Note: the PDK is modified. The flow below ran on ASAP7 with modified .lib files, in which the cells' delays, pin capacitances and power were randomly rescaled. The results are therefore not those of the original ASAP7. The other PDK files (.lef, .gds, wire RC) are unchanged.

<file path="config.mk">
export PLATFORM = asap7
export DESIGN_NAME = key_schedule_slow
export DESIGN_NICKNAME = d
export VERILOG_FILES = /design/src/rtl/key_schedule_slow_pkg.sv /design/src/rtl/key_schedule_slow_sbox_slice.sv /design/src/rtl/key_schedule_slow.sv
export SDC_FILE = /design/constraint.sdc
export NUM_CORES = 2
export LEC_CHECK = 0
export BC_NLDM_LIB_FILES = /design/modified/asap7sc7p5t_AO_RVT_FF_nldm_211120.lib /design/modified/asap7sc7p5t_INVBUF_RVT_FF_nldm_220122.lib /design/modified/asap7sc7p5t_OA_RVT_FF_nldm_211120.lib /design/modified/asap7sc7p5t_SIMPLE_RVT_FF_nldm_211120.lib /design/modified/asap7sc7p5t_SEQ_RVT_FF_nldm_220123.lib
export BUFFER_PORTS_ARGS = -buffer_cell BUFx2_ASAP7_75t_R
export CORE_ASPECT_RATIO = 0.7
export CORE_UTILIZATION = 35
export CORNER = BC
export CTS_CLUSTER_SIZE = 14
export DETAILED_ROUTE_END_ITERATION = 7
export GPL_TIMING_DRIVEN = 0
export PLACE_DENSITY = 0.64
export SLEW_MARGIN = 20
export SYNTH_ARGS = -nofsm -noshare
export SYNTH_HDL_FRONTEND = slang
export SYNTH_SLANG_ARGS = --single-unit
</file>
<file path="constraint.sdc">
# times in ps, capacitances in fF
create_clock -name i_clk -period 740 [get_ports i_clk]
set_input_delay 37 -clock i_clk [delete_from_list [all_inputs] [get_ports i_clk]]
set_output_delay 37 -clock i_clk [all_outputs]
set_load 1 [all_outputs]
</file>
<file path="src/rtl/key_schedule_slow_pkg.sv">
// Shared constants, S-box tables and state type for the Serpent key schedule.
// Optional feature: SERPENT_KS_IP_EN applies the initial permutation to subkeys.
package key_schedule_slow_pkg;

    localparam logic [31:0] PHI         = 32'h9E3779B9;
    localparam int          NUM_SUBKEYS = 33;
    localparam int          LAST_WORD   = 131;

    typedef enum logic {
        IDLE = 1'b0,
        GEN  = 1'b1
    } ks_state_t;

    localparam logic [3:0] SBOX [8][16] = '{
        '{4'h3, 4'h8, 4'hF, 4'h1, 4'hA, 4'h6, 4'h5, 4'hB,
          4'hE, 4'hD, 4'h4, 4'h2, 4'h7, 4'h0, 4'h9, 4'hC},
        '{4'hF, 4'hC, 4'h2, 4'h7, 4'h9, 4'h0, 4'h5, 4'hA,
          4'h1, 4'hB, 4'hE, 4'h8, 4'h6, 4'hD, 4'h3, 4'h4},
        '{4'h8, 4'h6, 4'h7, 4'h9, 4'h3, 4'hC, 4'hA, 4'hF,
          4'hD, 4'h1, 4'hE, 4'h4, 4'h0, 4'hB, 4'h5, 4'h2},
        '{4'h0, 4'hF, 4'hB, 4'h8, 4'hC, 4'h9, 4'h6, 4'h3,
          4'hD, 4'h1, 4'h2, 4'h4, 4'hA, 4'h7, 4'h5, 4'hE},
        '{4'h1, 4'hF, 4'h8, 4'h3, 4'hC, 4'h0, 4'hB, 4'h6,
          4'h2, 4'h5, 4'h4, 4'hA, 4'h9, 4'hE, 4'h7, 4'hD},
        '{4'hF, 4'h5, 4'h2, 4'hB, 4'h4, 4'hA, 4'h9, 4'hC,
          4'h0, 4'h3, 4'hE, 4'h8, 4'hD, 4'h6, 4'h7, 4'h1},
        '{4'h7, 4'h2, 4'hC, 4'h5, 4'h8, 4'h4, 4'h6, 4'hB,
          4'hE, 4'h9, 4'h1, 4'hF, 4'hD, 4'h3, 4'hA, 4'h0},
        '{4'h1, 4'hD, 4'hF, 4'h0, 4'hE, 4'h8, 4'h2, 4'hB,
          4'h7, 4'h4, 4'hC, 4'hA, 4'h9, 4'h3, 4'h5, 4'h6}
    };

    // Initial permutation: output bit 4k+m takes bit k of word m.
    function automatic logic [127:0] serpent_ip(input logic [127:0] x);
        logic [127:0] y;
        y = '0;
        for (int k = 0; k < 32; k++) begin
            for (int m = 0; m < 4; m++) begin
                y[4*k+m] = x[32*m+k];
            end
        end
        return y;
    endfunction

endpackage

</file>
<file path="src/rtl/key_schedule_slow_sbox_slice.sv">
// Bitsliced Serpent S-box over four 32-bit words; x0 is the LSB word.
// Purely combinational, the S-box is chosen by a 3-bit select.
module serpent_sbox_slice
    import key_schedule_slow_pkg::*;
(
    input  logic [2:0]   sel,
    input  logic [31:0]  x0,
    input  logic [31:0]  x1,
    input  logic [31:0]  x2,
    input  logic [31:0]  x3,
    output logic [127:0] y
);

    logic [3:0] nib;

    // Each bit column forms one nibble, substituted and scattered back.
    always_comb begin
        y   = '0;
        nib = '0;
        for (int b = 0; b < 32; b++) begin
            nib = SBOX[sel][{x3[b], x2[b], x1[b], x0[b]}];
            y[b]      = nib[0];
            y[32 + b] = nib[1];
            y[64 + b] = nib[2];
            y[96 + b] = nib[3];
        end
    end

endmodule

</file>
<file path="src/rtl/key_schedule_slow.sv">
// Serial Serpent key schedule: one prekey word per cycle, a subkey every 4.
// Define SERPENT_KS_IP_EN to emit subkeys in standard (IP) form.
module key_schedule_slow
    import key_schedule_slow_pkg::*;
(
    input  logic         i_clk,
    input  logic         i_rst,
    input  logic         i_begin,
    input  logic [255:0] i_key,
    output logic [127:0] o_subkey,
    output logic [5:0]   o_address,
    output logic         o_subkey_valid
);

    localparam logic [7:0] LAST_J = 8'(LAST_WORD);

    ks_state_t    state;
    logic [31:0]  win [8];
    logic [7:0]   j;
    logic [31:0]  mix;
    logic [31:0]  w_new;
    logic [2:0]   sel;
    logic [127:0] sliced;
    logic [127:0] subkey_d;

    // Next prekey word from the sliding window; win[k] holds w(j-8+k).
    always_comb begin
        mix   = win[0] ^ win[3] ^ win[5] ^ win[7] ^ PHI ^ {24'd0, j};
        w_new = {mix[20:0], mix[31:21]};
    end

    // Subkey i uses S-box (3 - i) mod 8, with i = j / 4.
    assign sel = 3'd3 - j[4:2];

    serpent_sbox_slice u_sbox (
        .sel (sel),
        .x0  (win[5]),
        .x1  (win[6]),
        .x2  (win[7]),
        .x3  (w_new),
        .y   (sliced)
    );

`ifdef SERPENT_KS_IP_EN
    assign subkey_d = serpent_ip(sliced);
`else
    assign subkey_d = sliced;
`endif

    // Control FSM, prekey window shift and registered subkey outputs.
    always_ff @(posedge i_clk or posedge i_rst) begin
        if (i_rst) begin
            state          <= IDLE;
            j              <= '0;
            o_subkey       <= '0;
            o_address      <= '0;
            o_subkey_valid <= 1'b0;
            for (int k = 0; k < 8; k++) begin
                win[k] <= '0;
            end
        end else begin
            o_subkey_valid <= 1'b0;
            unique case (state)
                IDLE: begin
                    if (i_begin) begin
                        for (int k = 0; k < 8; k++) begin
                            win[k] <= i_key[32*k +: 32];
                        end
                        j     <= '0;
                        state <= GEN;
                    end
                end
                GEN: begin
                    for (int k = 0; k < 7; k++) begin
                        win[k] <= win[k+1];
                    end
                    win[7] <= w_new;
                    j      <= j + 8'd1;
                    if (j[1:0] == 2'b11) begin
                        o_subkey       <= subkey_d;
                        o_address      <= j[7:2];
                        o_subkey_valid <= 1'b1;
                    end
                    if (j == LAST_J) begin
                        state <= IDLE;
                    end
                end
                default: state <= IDLE;
            endcase
        end
    end

endmodule

</file>
<file path="asap7_excerpts/config.mk">
# From asap7/config.mk (excerpt)
# The design's config.mk overrides what is set with ?=.
export DONT_USE_CELLS          = *x1p*_ASAP7* *xp*_ASAP7*
export DONT_USE_CELLS          += SDF* ICG*
export IO_PLACER_H             ?= M4
export IO_PLACER_V             ?= M5
export PLACE_DENSITY ?= 0.60
export MIN_ROUTING_LAYER       ?= M2
export MIN_CLK_ROUTING_LAYER   ?= M4
export MAX_ROUTING_LAYER       ?= M7
</file>
<file path="asap7_excerpts/tech.lef">
# From asap7/lef/asap7_tech_1x_201209.lef (excerpt)
LAYER M2
  TYPE ROUTING ;
  DIRECTION HORIZONTAL ;
  WIDTH 0.018 ;
  PITCH 0.045 0.036 ;
END M2
LAYER M3
  TYPE ROUTING ;
  DIRECTION VERTICAL ;
  PITCH 0.036 ;
  WIDTH 0.018 ;
END M3
LAYER M4
  TYPE ROUTING ;
  DIRECTION HORIZONTAL ;
  PITCH 0.048 ;
  WIDTH 0.024 ;
END M4
LAYER M5
  TYPE ROUTING ;
  DIRECTION VERTICAL ;
  PITCH 0.048 ;
  WIDTH 0.024 ;
END M5
LAYER M6
  TYPE ROUTING ;
  DIRECTION HORIZONTAL ;
  PITCH 0.064 ;
  WIDTH 0.032 ;
END M6
LAYER M7
  TYPE ROUTING ;
  DIRECTION VERTICAL ;
  PITCH 0.064 ;
  WIDTH 0.032 ;
  TYPE ROUTING ;
  DIRECTION VERTICAL ;
END M7
# From asap7/lef/asap7sc7p5t_28_R_1x_220121a.lef (excerpt)
SITE asap7sc7p5t
  CLASS CORE ;
  SIZE 0.054 BY 0.270 ;
END asap7sc7p5t
</file>
<file path="asap7_excerpts/setRC.tcl">
# From asap7/setRC.tcl (excerpt)
# Resistance in kohm and capacitance in fF, per um of wire. Final timing uses extracted values instead.
set_layer_rc -layer M2 -resistance 4.62311E-02 -capacitance 1.84542E-01
set_layer_rc -layer M3 -resistance 3.63251E-02 -capacitance 1.53955E-01
set_layer_rc -layer M4 -resistance 2.03083E-02 -capacitance 1.89434E-01
set_layer_rc -layer M5 -resistance 1.93005E-02 -capacitance 1.71593E-01
set_layer_rc -layer M6 -resistance 1.18619E-02 -capacitance 1.76146E-01
set_layer_rc -layer M7 -resistance 1.25311E-02 -capacitance 1.47030E-01
set_wire_rc -signal -resistance 3.23151E-02 -capacitance 1.73323E-01
set_wire_rc -clock -resistance 5.13971E-02 -capacitance 1.44549E-01
</file>
<file path="asap7_excerpts/modified/cells.lib">
/* Modified .lib (not the original ASAP7 values) */
/* An excerpt, not the whole library; the values are the modified ones that the flow read. It holds,
   for a selection of cell families, the type with the most instances after synthesis. It also
   covers part of the worst setup path after layout. Delay tables are given for some arcs of that
   path, cut to the rows and columns near its slews and loads. The other tables are samples, cut to
   their first index points. Units and nominal conditions, the same in each file, are given once.
   Other cells, attributes and tables are omitted. */
/* /design/modified/asap7sc7p5t_AO_RVT_FF_nldm_211120.lib (modified) */
library (asap7sc7p5t_AO_RVT_FF_nldm_211120) {
  delay_model : table_lookup;
  capacitive_load_unit (1,ff);
  leakage_power_unit : "1pW";
  time_unit : "1ps";
  voltage_unit : "1V";
  nom_voltage : 0.77;
  lu_table_template (delay_template_7x7_x1) {
    variable_1 : input_net_transition;
    variable_2 : total_output_net_capacitance;
  }
  power_lut_template (power_template_7x7_x1) {
    variable_1 : input_transition_time;
    variable_2 : total_output_net_capacitance;
  }
  cell (AO21x1_ASAP7_75t_R) {
    area : 0.08748;
    leakage_power () {
      value : 50.8494;
    }
    pin (Y) {
      direction : output;
      function : "(A1 * A2) + (B)";
      internal_power () {
        related_pin : "B";
        when : "(!A1 * !A2)";
        rise_power (power_template_7x7_x1) {
          index_1 ("5, 10, 20");
          index_2 ("0.72, 1.44, 2.88");
          values ( \
            "0.144493, 0.151291, 0.157186", \
            "0.137555, 0.143149, 0.14925", \
            "0.133493, 0.138563, 0.145007" \
          );
        }
      }
    }
    pin (A1) {
      direction : input;
      capacitance : 0.73781;
    }
    pin (A2) {
      direction : input;
      capacitance : 0.754666;
    }
    pin (B) {
      direction : input;
      capacitance : 0.755011;
    }
  }
  cell (AO31x2_ASAP7_75t_R) {
    area : 0.23328;
    pin (Y) {
      direction : output;
      function : "(A1 * A2 * A3) + (B)";
      timing () {
        related_pin : "A1";
        timing_sense : positive_unate;
        timing_type : combinational;
        cell_rise (delay_template_7x7_x1) {
          index_1 ("80, 160, 320");
          index_2 ("1.44, 2.88");
          values ( \
            "17.2308, 18.8237", \
            "21.3468, 23.0453", \
            "27.0148, 28.9435" \
          );
        }
      }
    }
    pin (A1) {
      direction : input;
      capacitance : 1.47157;
    }
    pin (A2) {
      direction : input;
      capacitance : 1.37763;
    }
    pin (A3) {
      direction : input;
      capacitance : 1.36564;
    }
    pin (B) {
      direction : input;
      capacitance : 1.18521;
    }
  }
}
/* /design/modified/asap7sc7p5t_INVBUF_RVT_FF_nldm_220122.lib (modified) */
library (asap7sc7p5t_INVBUF_RVT_FF_nldm_211120) {
  lu_table_template (delay_template_7x7_x1) {
    variable_1 : input_net_transition;
    variable_2 : total_output_net_capacitance;
  }
  cell (BUFx2_ASAP7_75t_R) {
    area : 0.0729;
    leakage_power () {
      value : 63.4944;
    }
    pin (Y) {
      direction : output;
      function : "A";
      timing () {
        related_pin : "A";
        timing_sense : positive_unate;
        timing_type : combinational;
        cell_rise (delay_template_7x7_x1) {
          index_1 ("20, 40, 80, 160, 320");
          index_2 ("11.52, 23.04, 46.08");
          values ( \
            "24.3757, 36.2797, 59.9799", \
            "27.3953, 39.3045, 63.001", \
            "31.2606, 43.2423, 66.9593", \
            "36.3283, 48.2306, 71.7742", \
            "42.4209, 54.4656, 78.1069" \
          );
        }
      }
    }
    pin (A) {
      direction : input;
      capacitance : 0.594353;
    }
  }
  cell (BUFx3_ASAP7_75t_R) {
    area : 0.08748;
    pin (Y) {
      direction : output;
      function : "A";
      timing () {
        related_pin : "A";
        timing_sense : positive_unate;
        timing_type : combinational;
        cell_rise (delay_template_7x7_x1) {
          index_1 ("20, 40, 80");
          index_2 ("23.04, 46.08");
          values ( \
            "28.0378, 43.9539", \
            "30.9338, 46.8583", \
            "34.7482, 50.6764" \
          );
        }
      }
    }
    pin (A) {
      direction : input;
      capacitance : 0.714318;
    }
  }
  cell (INVx1_ASAP7_75t_R) {
    area : 0.04374;
    leakage_power () {
      value : 19.8959;
    }
    pin (Y) {
      direction : output;
      function : "!A";
      timing () {
        related_pin : "A";
        timing_sense : negative_unate;
        timing_type : combinational;
        cell_rise (delay_template_7x7_x1) {
          index_1 ("20, 40");
          index_2 ("11.52, 23.04");
          values ( \
            "30.9694, 55.0026", \
            "36.7046, 60.8338" \
          );
        }
      }
    }
    pin (A) {
      direction : input;
      capacitance : 0.916179;
    }
  }
}
/* /design/modified/asap7sc7p5t_OA_RVT_FF_nldm_211120.lib (modified) */
library (asap7sc7p5t_OA_RVT_FF_nldm_211120) {
  lu_table_template (delay_template_7x7_x1) {
    variable_1 : input_net_transition;
    variable_2 : total_output_net_capacitance;
  }
  power_lut_template (power_template_7x7_x1) {
    variable_1 : input_transition_time;
    variable_2 : total_output_net_capacitance;
  }
  cell (OA211x2_ASAP7_75t_R) {
    area : 0.11664;
    leakage_power () {
      value : 128.548;
    }
    pin (Y) {
      direction : output;
      function : "(A1 * B * C) + (A2 * B * C)";
      timing () {
        related_pin : "A1";
        timing_sense : positive_unate;
        timing_type : combinational;
        cell_rise (delay_template_7x7_x1) {
          index_1 ("5, 10, 20");
          index_2 ("1.44, 2.88, 5.76");
          values ( \
            "13.9385, 16.0153, 19.4455", \
            "14.9607, 16.9686, 20.4152", \
            "16.9287, 18.9854, 22.4191" \
          );
        }
      }
      internal_power () {
        related_pin : "C";
        when : "(!A1 * A2 * B)";
        rise_power (power_template_7x7_x1) {
          index_1 ("5, 10, 20");
          index_2 ("1.44, 2.88, 5.76");
          values ( \
            "0.234615, 0.240748, 0.250188", \
            "0.232439, 0.238365, 0.247886", \
            "0.229739, 0.234745, 0.237665" \
          );
        }
      }
    }
    pin (A1) {
      direction : input;
      capacitance : 0.703516;
    }
    pin (A2) {
      direction : input;
      capacitance : 0.741545;
    }
    pin (B) {
      direction : input;
      capacitance : 0.568122;
    }
    pin (C) {
      direction : input;
      capacitance : 0.581439;
    }
  }
}
/* /design/modified/asap7sc7p5t_SIMPLE_RVT_FF_nldm_211120.lib (modified) */
library (asap7sc7p5t_SIMPLE_RVT_FF_nldm_250407) {
  lu_table_template (delay_template_7x7) {
    variable_1 : input_net_transition;
    variable_2 : total_output_net_capacitance;
  }
  cell (AND2x2_ASAP7_75t_R) {
    area : 0.08748;
    cell_leakage_power : 67.6282;
    leakage_power () {
      value : 67.6282;
    }
    pin (Y) {
      direction : output;
      function : "(A * B)";
      timing () {
        related_pin : "A";
        timing_sense : positive_unate;
        timing_type : combinational;
        cell_rise (delay_template_7x7) {
          index_1 ("5, 10, 20");
          index_2 ("1.44, 2.88");
          values ( \
            "13.487, 15.7964", \
            "14.3872, 16.6944", \
            "15.9938, 18.3132" \
          );
        }
      }
    }
    pin (A) {
      direction : input;
      capacitance : 0.72953;
    }
    pin (B) {
      direction : input;
      capacitance : 0.744344;
    }
  }
  cell (MAJx2_ASAP7_75t_R) {
    area : 0.13122;
    cell_leakage_power : 124.44;
    leakage_power () {
      value : 124.44;
    }
    pin (Y) {
      direction : output;
      function : "(A * B) + (A * C) + (B * C)";
      timing () {
        related_pin : "A";
        timing_sense : positive_unate;
        timing_type : combinational;
        cell_rise (delay_template_7x7) {
          index_1 ("5, 10, 20");
          index_2 ("1.44, 2.88");
          values ( \
            "13.899, 16.0494", \
            "15.107, 17.254", \
            "17.4966, 19.6372" \
          );
        }
      }
    }
    pin (A) {
      direction : input;
      capacitance : 0.580878;
    }
    pin (B) {
      direction : input;
      capacitance : 1.10062;
    }
    pin (C) {
      direction : input;
      capacitance : 0.947813;
    }
  }
  cell (NAND2x1_ASAP7_75t_R) {
    area : 0.08748;
    cell_leakage_power : 49.6555;
    leakage_power () {
      value : 49.6555;
    }
    pin (Y) {
      direction : output;
      function : "(!A) + (!B)";
      timing () {
        related_pin : "A";
        timing_sense : negative_unate;
        timing_type : combinational;
        cell_rise (delay_template_7x7) {
          index_1 ("5, 10, 20");
          index_2 ("0.72, 1.44, 2.88");
          values ( \
            "4.42032, 5.5616, 7.7801", \
            "5.35457, 6.50267, 8.73628", \
            "7.00775, 8.37381, 10.6955" \
          );
        }
      }
    }
    pin (A) {
      direction : input;
      capacitance : 1.38109;
    }
    pin (B) {
      direction : input;
      capacitance : 1.3831;
    }
  }
  cell (NOR2x1_ASAP7_75t_R) {
    area : 0.08748;
    cell_leakage_power : 53.6713;
    leakage_power () {
      value : 53.6713;
    }
    pin (Y) {
      direction : output;
      function : "(!A * !B)";
      timing () {
        related_pin : "A";
        timing_sense : negative_unate;
        timing_type : combinational;
        cell_rise (delay_template_7x7) {
          index_1 ("5, 10");
          index_2 ("0.72, 1.44, 2.88");
          values ( \
            "3.98137, 5.08985, 7.25789", \
            "4.69651, 5.84037, 8.01925" \
          );
        }
      }
    }
    pin (A) {
      direction : input;
      capacitance : 1.22017;
    }
    pin (B) {
      direction : input;
      capacitance : 1.23669;
    }
  }
  cell (OR3x1_ASAP7_75t_R) {
    area : 0.08748;
    cell_leakage_power : 46.5963;
    leakage_power () {
      value : 46.5963;
    }
    pin (Y) {
      direction : output;
      function : "(A) + (B) + (C)";
      timing () {
        related_pin : "B";
        timing_sense : positive_unate;
        timing_type : combinational;
        cell_fall (delay_template_7x7) {
          index_1 ("20, 40, 80");
          index_2 ("2.88, 5.76");
          values ( \
            "17.5756, 22.0135", \
            "19.8175, 24.3356", \
            "23.2269, 27.8036" \
          );
        }
      }
    }
    pin (A) {
      direction : input;
      capacitance : 0.751749;
    }
    pin (B) {
      direction : input;
      capacitance : 0.705165;
    }
    pin (C) {
      direction : input;
      capacitance : 0.743208;
    }
  }
  cell (TIEHIx1_ASAP7_75t_R) {
    area : 0.04374;
    cell_leakage_power : 0.934034;
    leakage_power () {
      value : 0.934034;
    }
    pin (H) {
      direction : output;
      function : "1";
    }
  }
  cell (XNOR2x2_ASAP7_75t_R) {
    area : 0.16038;
    cell_leakage_power : 108.055;
    leakage_power () {
      value : 108.055;
    }
    pin (Y) {
      direction : output;
      function : "(A * B) + (!A * !B)";
      timing () {
        related_pin : "A";
        timing_sense : non_unate;
        timing_type : combinational;
        cell_rise (delay_template_7x7) {
          index_1 ("5, 10");
          index_2 ("1.44, 2.88, 5.76");
          values ( \
            "11.8191, 13.1115, 15.4319", \
            "12.4777, 13.7732, 16.0912" \
          );
        }
      }
    }
    pin (A) {
      direction : input;
      capacitance : 1.11471;
    }
    pin (B) {
      direction : input;
      capacitance : 1.04477;
    }
  }
}
/* /design/modified/asap7sc7p5t_SEQ_RVT_FF_nldm_220123.lib (modified) */
library (asap7sc7p5t_SEQ_RVT_FF_nldm_220123) {
  lu_table_template (delay_template_7x7) {
    variable_1 : input_net_transition;
    variable_2 : total_output_net_capacitance;
  }
  power_lut_template (passive_power_template_7x1) {
    variable_1 : input_transition_time;
  }
  cell (DFFASRHQNx1_ASAP7_75t_R) {
    area : 0.37908;
    leakage_power () {
      value : 150.63;
    }
    pin (QN) {
      direction : output;
      function : "IQN";
      timing () {
        related_pin : "CLK";
        timing_sense : non_unate;
        timing_type : rising_edge;
        cell_fall (delay_template_7x7) {
          index_1 ("5, 10, 20");
          index_2 ("2.88, 5.76, 11.52");
          values ( \
            "46.289, 55.826, 71.2064", \
            "47.8116, 57.3457, 72.7255", \
            "50.5881, 60.1227, 75.4999" \
          );
        }
      }
    }
    pin (CLK) {
      direction : input;
      capacitance : 0.533341;
      internal_power () {
        when : "(!D * !RESETN * !SETN * !QN)";
        rise_power (passive_power_template_7x1) {
          index_1 ("5, 10, 20");
          values ( \
            "0.377985, 0.372516, 0.367218" \
          );
        }
      }
    }
    pin (D) {
      direction : input;
      capacitance : 0.660835;
    }
    pin (RESETN) {
      direction : input;
      capacitance : 0.851084;
    }
    pin (SETN) {
      direction : input;
      capacitance : 1.23433;
    }
    ff (IQN,IQNN) {
      clear : "!SETN";
      clocked_on : "CLK";
      next_state : "!D";
      preset : "!RESETN";
    }
  }
}
</file>
The following results are with the modified .lib, not the original.
# == The excerpt's cells in the synthesized netlist ==
# synth_cell_usage
lib_cell,count,total_area_um2
BUFx2,730,53.217
AO21x1,719,62.898
NAND2x1,719,62.898
OA211x2,650,75.816
DFFASRHQNx1,400,151.632
INVx1,290,12.685
OR3x1,288,25.194
AND2x2,256,22.395
NOR2x1,161,14.084
BUFx3,134,11.722
XNOR2x2,126,20.208
AO31x2,35,8.165
MAJx2,26,3.412
TIEHIx1,1,0.044
types not in the excerpt (32),2095,261.667
all cells,6630,786.037

# == Worst setup path after layout, arc by arc ==
# Extracted parasitics: loads include the wires, and delays are computed at the effective capacitance, not at the whole load.
# layout_path_start
kind,register to register
launch_clk_at_ps,58.4
# layout_arcs
lib_cell,arc,edges,input_wire_delay_ps,input_transition_ps,fanout,load_fF,cell_delay_ps
DFFASRHQNx1,CLK to QN,rise to fall,0.0,10.6,6,6.79,60.0
OR3x1,B to Y,fall to fall,0.2,46.6,3,5.62,23.5
INVx1,A to Y,fall to rise,2.3,22.5,8,17.01,41.6
BUFx2,A to Y,rise to rise,2.4,87.8,10,20.56,37.6
BUFx3,A to Y,rise to rise,4.3,56.8,10,24.03,26.4
BUFx2,A to Y,rise to rise,16.9,66.7,10,27.84,39.5
AO31x2,A1 to Y,rise to rise,13.2,84.0,1,1.98,17.9
# layout_capture
arrival_time_ps,344.6
required_time_ps,781.0
slack_ps,436.4

The following results are with the modified .lib, not the original.
==> flow_results.org <==
** Pwr
- PnR Total Power :: roughly 1.9 mW
- Across the VDD grid, the largest voltage drop is around 3500 µV.
- Power spread over the standard cell area amounts to 2110 nW/µm².
- Cell leakage power :: roughly 530 nW

** Final layout
- Cells fill about two fifths of the core in the end.
- Summing all flip-flop and latch instances after layout gives between 150 and 200 µm².
- Antenna cell count :: 0
- Number of inserted filler cells in the final layout :: roughly 11000
- Layout cell share with drive strength beyond 1 :: 45.5%
- Multi-input logic area :: 553 µm²
- Compared with the post-synthesis result, the final layout area differs by 14.6%.
- Final #Nets :: 8243

** Timing
- The number of hold-slack violations in the final timing report is 0.
- F_max :: ~3300 MHz
- Setup repair after global routing missed its margin :: no
- Transition time of the tightest slew-check pin :: 186 ps
- Headroom to the max-slew limit came out at 42.0%.
- Of the available clock period, the critical path in the final layout requires between 40% and 50%.
- Final max-slew violation count :: 0
- Clock Skews :: approximately 13 ps
- Setup TNS :: 0 ps
- For the finished layout, the period the worst path requires is a little over 300 ps.
- Setup violations remaining at the end of the flow were counted as 0.

** Clock tree
- Reg clk slew, reported paths :: roughly 14 ps
- CTS built an H-tree with a depth of 2.
- Clock tree synthesis inserted a total of 34 buffers.
- TritonCTS built the clock tree.
- The number of setup buffers added after CTS is 0.
- The cell sitting at the root of the clock tree is a BUFx16f.
- Buffer levels on the longest clock path :: 3
- Clock Sink Count :: 400
- Clock latency on the worst-skew pair, taken at its later pin, is ~66 ps.

** Critical path
- Crit. End Element :: flop
- For this design, the slowest cell found on the critical path is DFFASRHQNx1.
- The critical path goes through OR3x1 -> INVx1 -> BUFx2 -> BUFx3 -> BUFx2 -> AO31x2.
- Data arrival at the endpoint of the critical path :: 345 ps
- Crit-path most repeated cell :: BUFx2
- Counting buffers and inverters, the worst setup path is 6 cells deep.
- Worst endpoint required time :: slightly below 800 ps
- In this run the worst path has a maximum fanout of 10.
- Crit start category :: flop
- Cells on worst reg2reg path :: 6
- In this design, the largest share of critical-path delay is due to buffers and inverters.
- Critical path buffers and inverters :: 4
- Largest stage delay, worst path :: approximately 60 ps
- The critical path in this run is classified as flop to flop.

** Drt
- In the final routing, the length of wire on M2 measures about 12000 µm.
- Dividing the detail-routed wire length by the instance count gives approximately 6.4 µm.
- Summed over all nets, wire length on M3 after detailed routing comes to between 15000 and 20000 µm.
- After detailed routing, the number of remaining DRC violations is 0.
- The routed layout has roughly 99000 vias.
- Dividing the detail-routed via count by the number of cells gives roughly 12.
- Once detail routing completed, the nets flagged for antenna violations numbered 0.
- The first routing iteration left between 4000 and 5000 violations.
- Amount of wire on M4 after detailed routing :: about 14000 µm
- Before antenna repair, the detailed router went through 7 iterations.
- For this block, the routed nets add up to about 54000 µm of wire.

** Floorplanning
- The die covers 2440 µm².
- The die is ~42 µm tall.
- Overall die width :: about 60 µm
- The floorplan has between 100 and 150 rows.
- For this configuration, the core starts out at a cell density of a little over a third.
- Core Footprint :: between 2000 and 2500 µm²
- roughly 400 I/O pins were placed.

** Global route
- Number of global-route vias before repair :: 75900
- The first global-routing pass estimated between 60000 and 70000 µm of wire.
- Largest net degree at the start of global routing :: 66
- Overflow left after global routing :: 0
- For this run, the total global-route usage over all layers was measured as between 20% and 30%.

** Synth
- The number of different library cells used by synthesis comes to 46.
- For this run, the number of Yosys warnings is 1.
- Primary flip-flop cell chosen by synthesis mapping :: DFFASRHQNx1
- Synthesized instance count :: about 6600
- Summing every instance area after synthesis gives 786 µm².
- After synthesis the netlist holds a flip-flop and latch count of 400.
- Summing the sequential cell areas from Yosys gives approximately a fifth of the chip area.
- Fraction of registers with async set or reset after synthesis :: 100%
- A synthesized cell averages roughly 0.12 µm².

** Place
- Buffers placed on the I/O ports in this run total 392.
- The congestion estimate from routability-driven global placement came to about 0.90.
- Placed wire-length estimate after detailed placement :: between 30000 and 40000 µm

** Min path
- WHS Path Cells :: 6
- The tightest min-delay check is of the input port to flop type.

** Run
- Across the run, the number of max-cap violations was 0.

** Status
- The flow ran to the end, and the final reports show no timing, DRC or antenna violations.
-- state kept, by name, indices dropped and copies added (netlist names) --
name / cells
j: 8
o_address: 6
state: 1
o_subkey: 128
win: 256
o_subkey_valid: 1
-- stage by stage --
stage	cell area (µm²)	hold WS (ps)	worst slack [ps]	instances
finish	901	8.05	436	8428
global route	901	6.60	449	8428
CTS	901	0.00201	457	8428
detailed placement	847	35.4	462	7868
global placement	845	35.1	-298	7861
floorplan	803	34.6	53.5	7029
-- per-layer routing --
metal  global-route usage [%]  up-vias  part of all wire, %
M3                       35.6    16400                   33
M7                      0.587        -                 0.53
M6                       11.1      314                  7.1
M4                       27.3     5960                   26
M5                       13.8     2329                   10
M1                          -    26700                    -
M2                       43.3    47300                   23
-- cell usage after synthesis, drive strengths merged (4+ instances only) --
cell type,instances,area share (%)
BUF,887,8.7
AO21,719,8.0
NAND2,719,8.0
OA211,650,9.6
DFFASRHQN,400,19
OA21,319,4.1
AOI21,317,4.7
INV,294,1.6
OR3,288,3.2
AND2,257,2.9
AO221,233,4.3
AND3,211,2.3
NOR2,161,1.8
AO32,149,2.2
XNOR2,126,2.6
XOR2,114,2.3
OAI21,109,1.6
OR2,109,1.2
AOI211,72,1.6
OR4,67,0.87
AND4,55,0.71
OAI22,46,0.85
AOI221,42,1.1
OA22,41,0.76
AO31,35,1.0
AO22,31,0.52
AO222,28,0.62
OA31,28,0.78
AO211,26,0.77
MAJ,26,0.43
AOI22,19,0.35
OA222,12,0.27
NAND3,10,0.20
NOR3,7,0.14
OR5,6,0.089
OA33,5,0.093
AO33,4,0.074
OA221,4,0.12
-- final timing paths --
kind | to | startpoint | slack, ps
max | o_subkey[63] | j[0] | 436
max in group asynchronous | win[60] | i_rst | 535
min reg2reg | win[143] | win[111] | 31
max reg2reg | o_subkey[63] | j[0] | 436
min in group asynchronous | o_subkey[18] | i_rst | 9
min | win[43] | i_key[203] | 8
-- repair_timing --
action	CTS	global route
hold endpoints to repair	304	0
hold buffers	520	0
gates resized for setup	0	0
-- where the power goes --
group          internal, mW  switching [mW]  leakage, nW
Combinational        0.0977           0.125          483
Sequential            0.667               0         37.2
Clock                 0.624           0.384         11.2
Total                  1.39           0.509          532
-- cells in the final DEF, fill, tap and decap left out, drive strengths merged, types with 41 or more instances in the layout --
cell,instances
AND2,257
AND3,211
AND4,55
AO21,719
AO221,233
AO32,149
AOI21,317
AOI211,72
AOI221,42
BUF,1842
DFFASRHQN,400
INV,295
NAND2,719
NOR2,161
OA21,319
OA211,650
OA22,41
OAI21,109
OAI22,46
OR2,109
OR3,288
OR4,67
TIEHI,400
XNOR2,126
XOR2,114
-- logic make-up (layout without fill, tap and decap cells) --
logic type	Yosys count	in the layout	share of synthesized area, %
AO/OA/AOI/OAI	2889	2889	43.6
XOR/XNOR	240	240	4.90
adder cells (fa/ha/maj)	26	26	0.434
buffers and inverters	1181	2140	10.3
flip-flops	400	400	19.3
other	1	400	0.00556
AND/OR/NAND/NOR	1893	1893	21.5
-- final cells by class --
| type | count | share of cell area [%] |
|---|---|---|
| Multi-Input combinational cell | 5048 | 61.5 |
| Sequential cell | 400 | 16.8 |
| Timing Repair Buffer | 919 | 7.63 |
| Buffer | 887 | 7.55 |
| Tie cell | 400 | 1.94 |
| Clock buffer | 36 | 1.61 |
| Inverter | 294 | 1.44 |
| Tap cell | 440 | 1.42 |
| Clock inverter | 4 | 0.113 |
-- worst register-to-register path, stage delays in order (launching register included) --
cell and delay (ps):
DFFASRHQNx1 60, OR3x1 24, INVx1 44, BUFx2 40
BUFx3 31, BUFx2 56, AO31x2 31
Note: power is estimated with default switching activity, not from simulation.
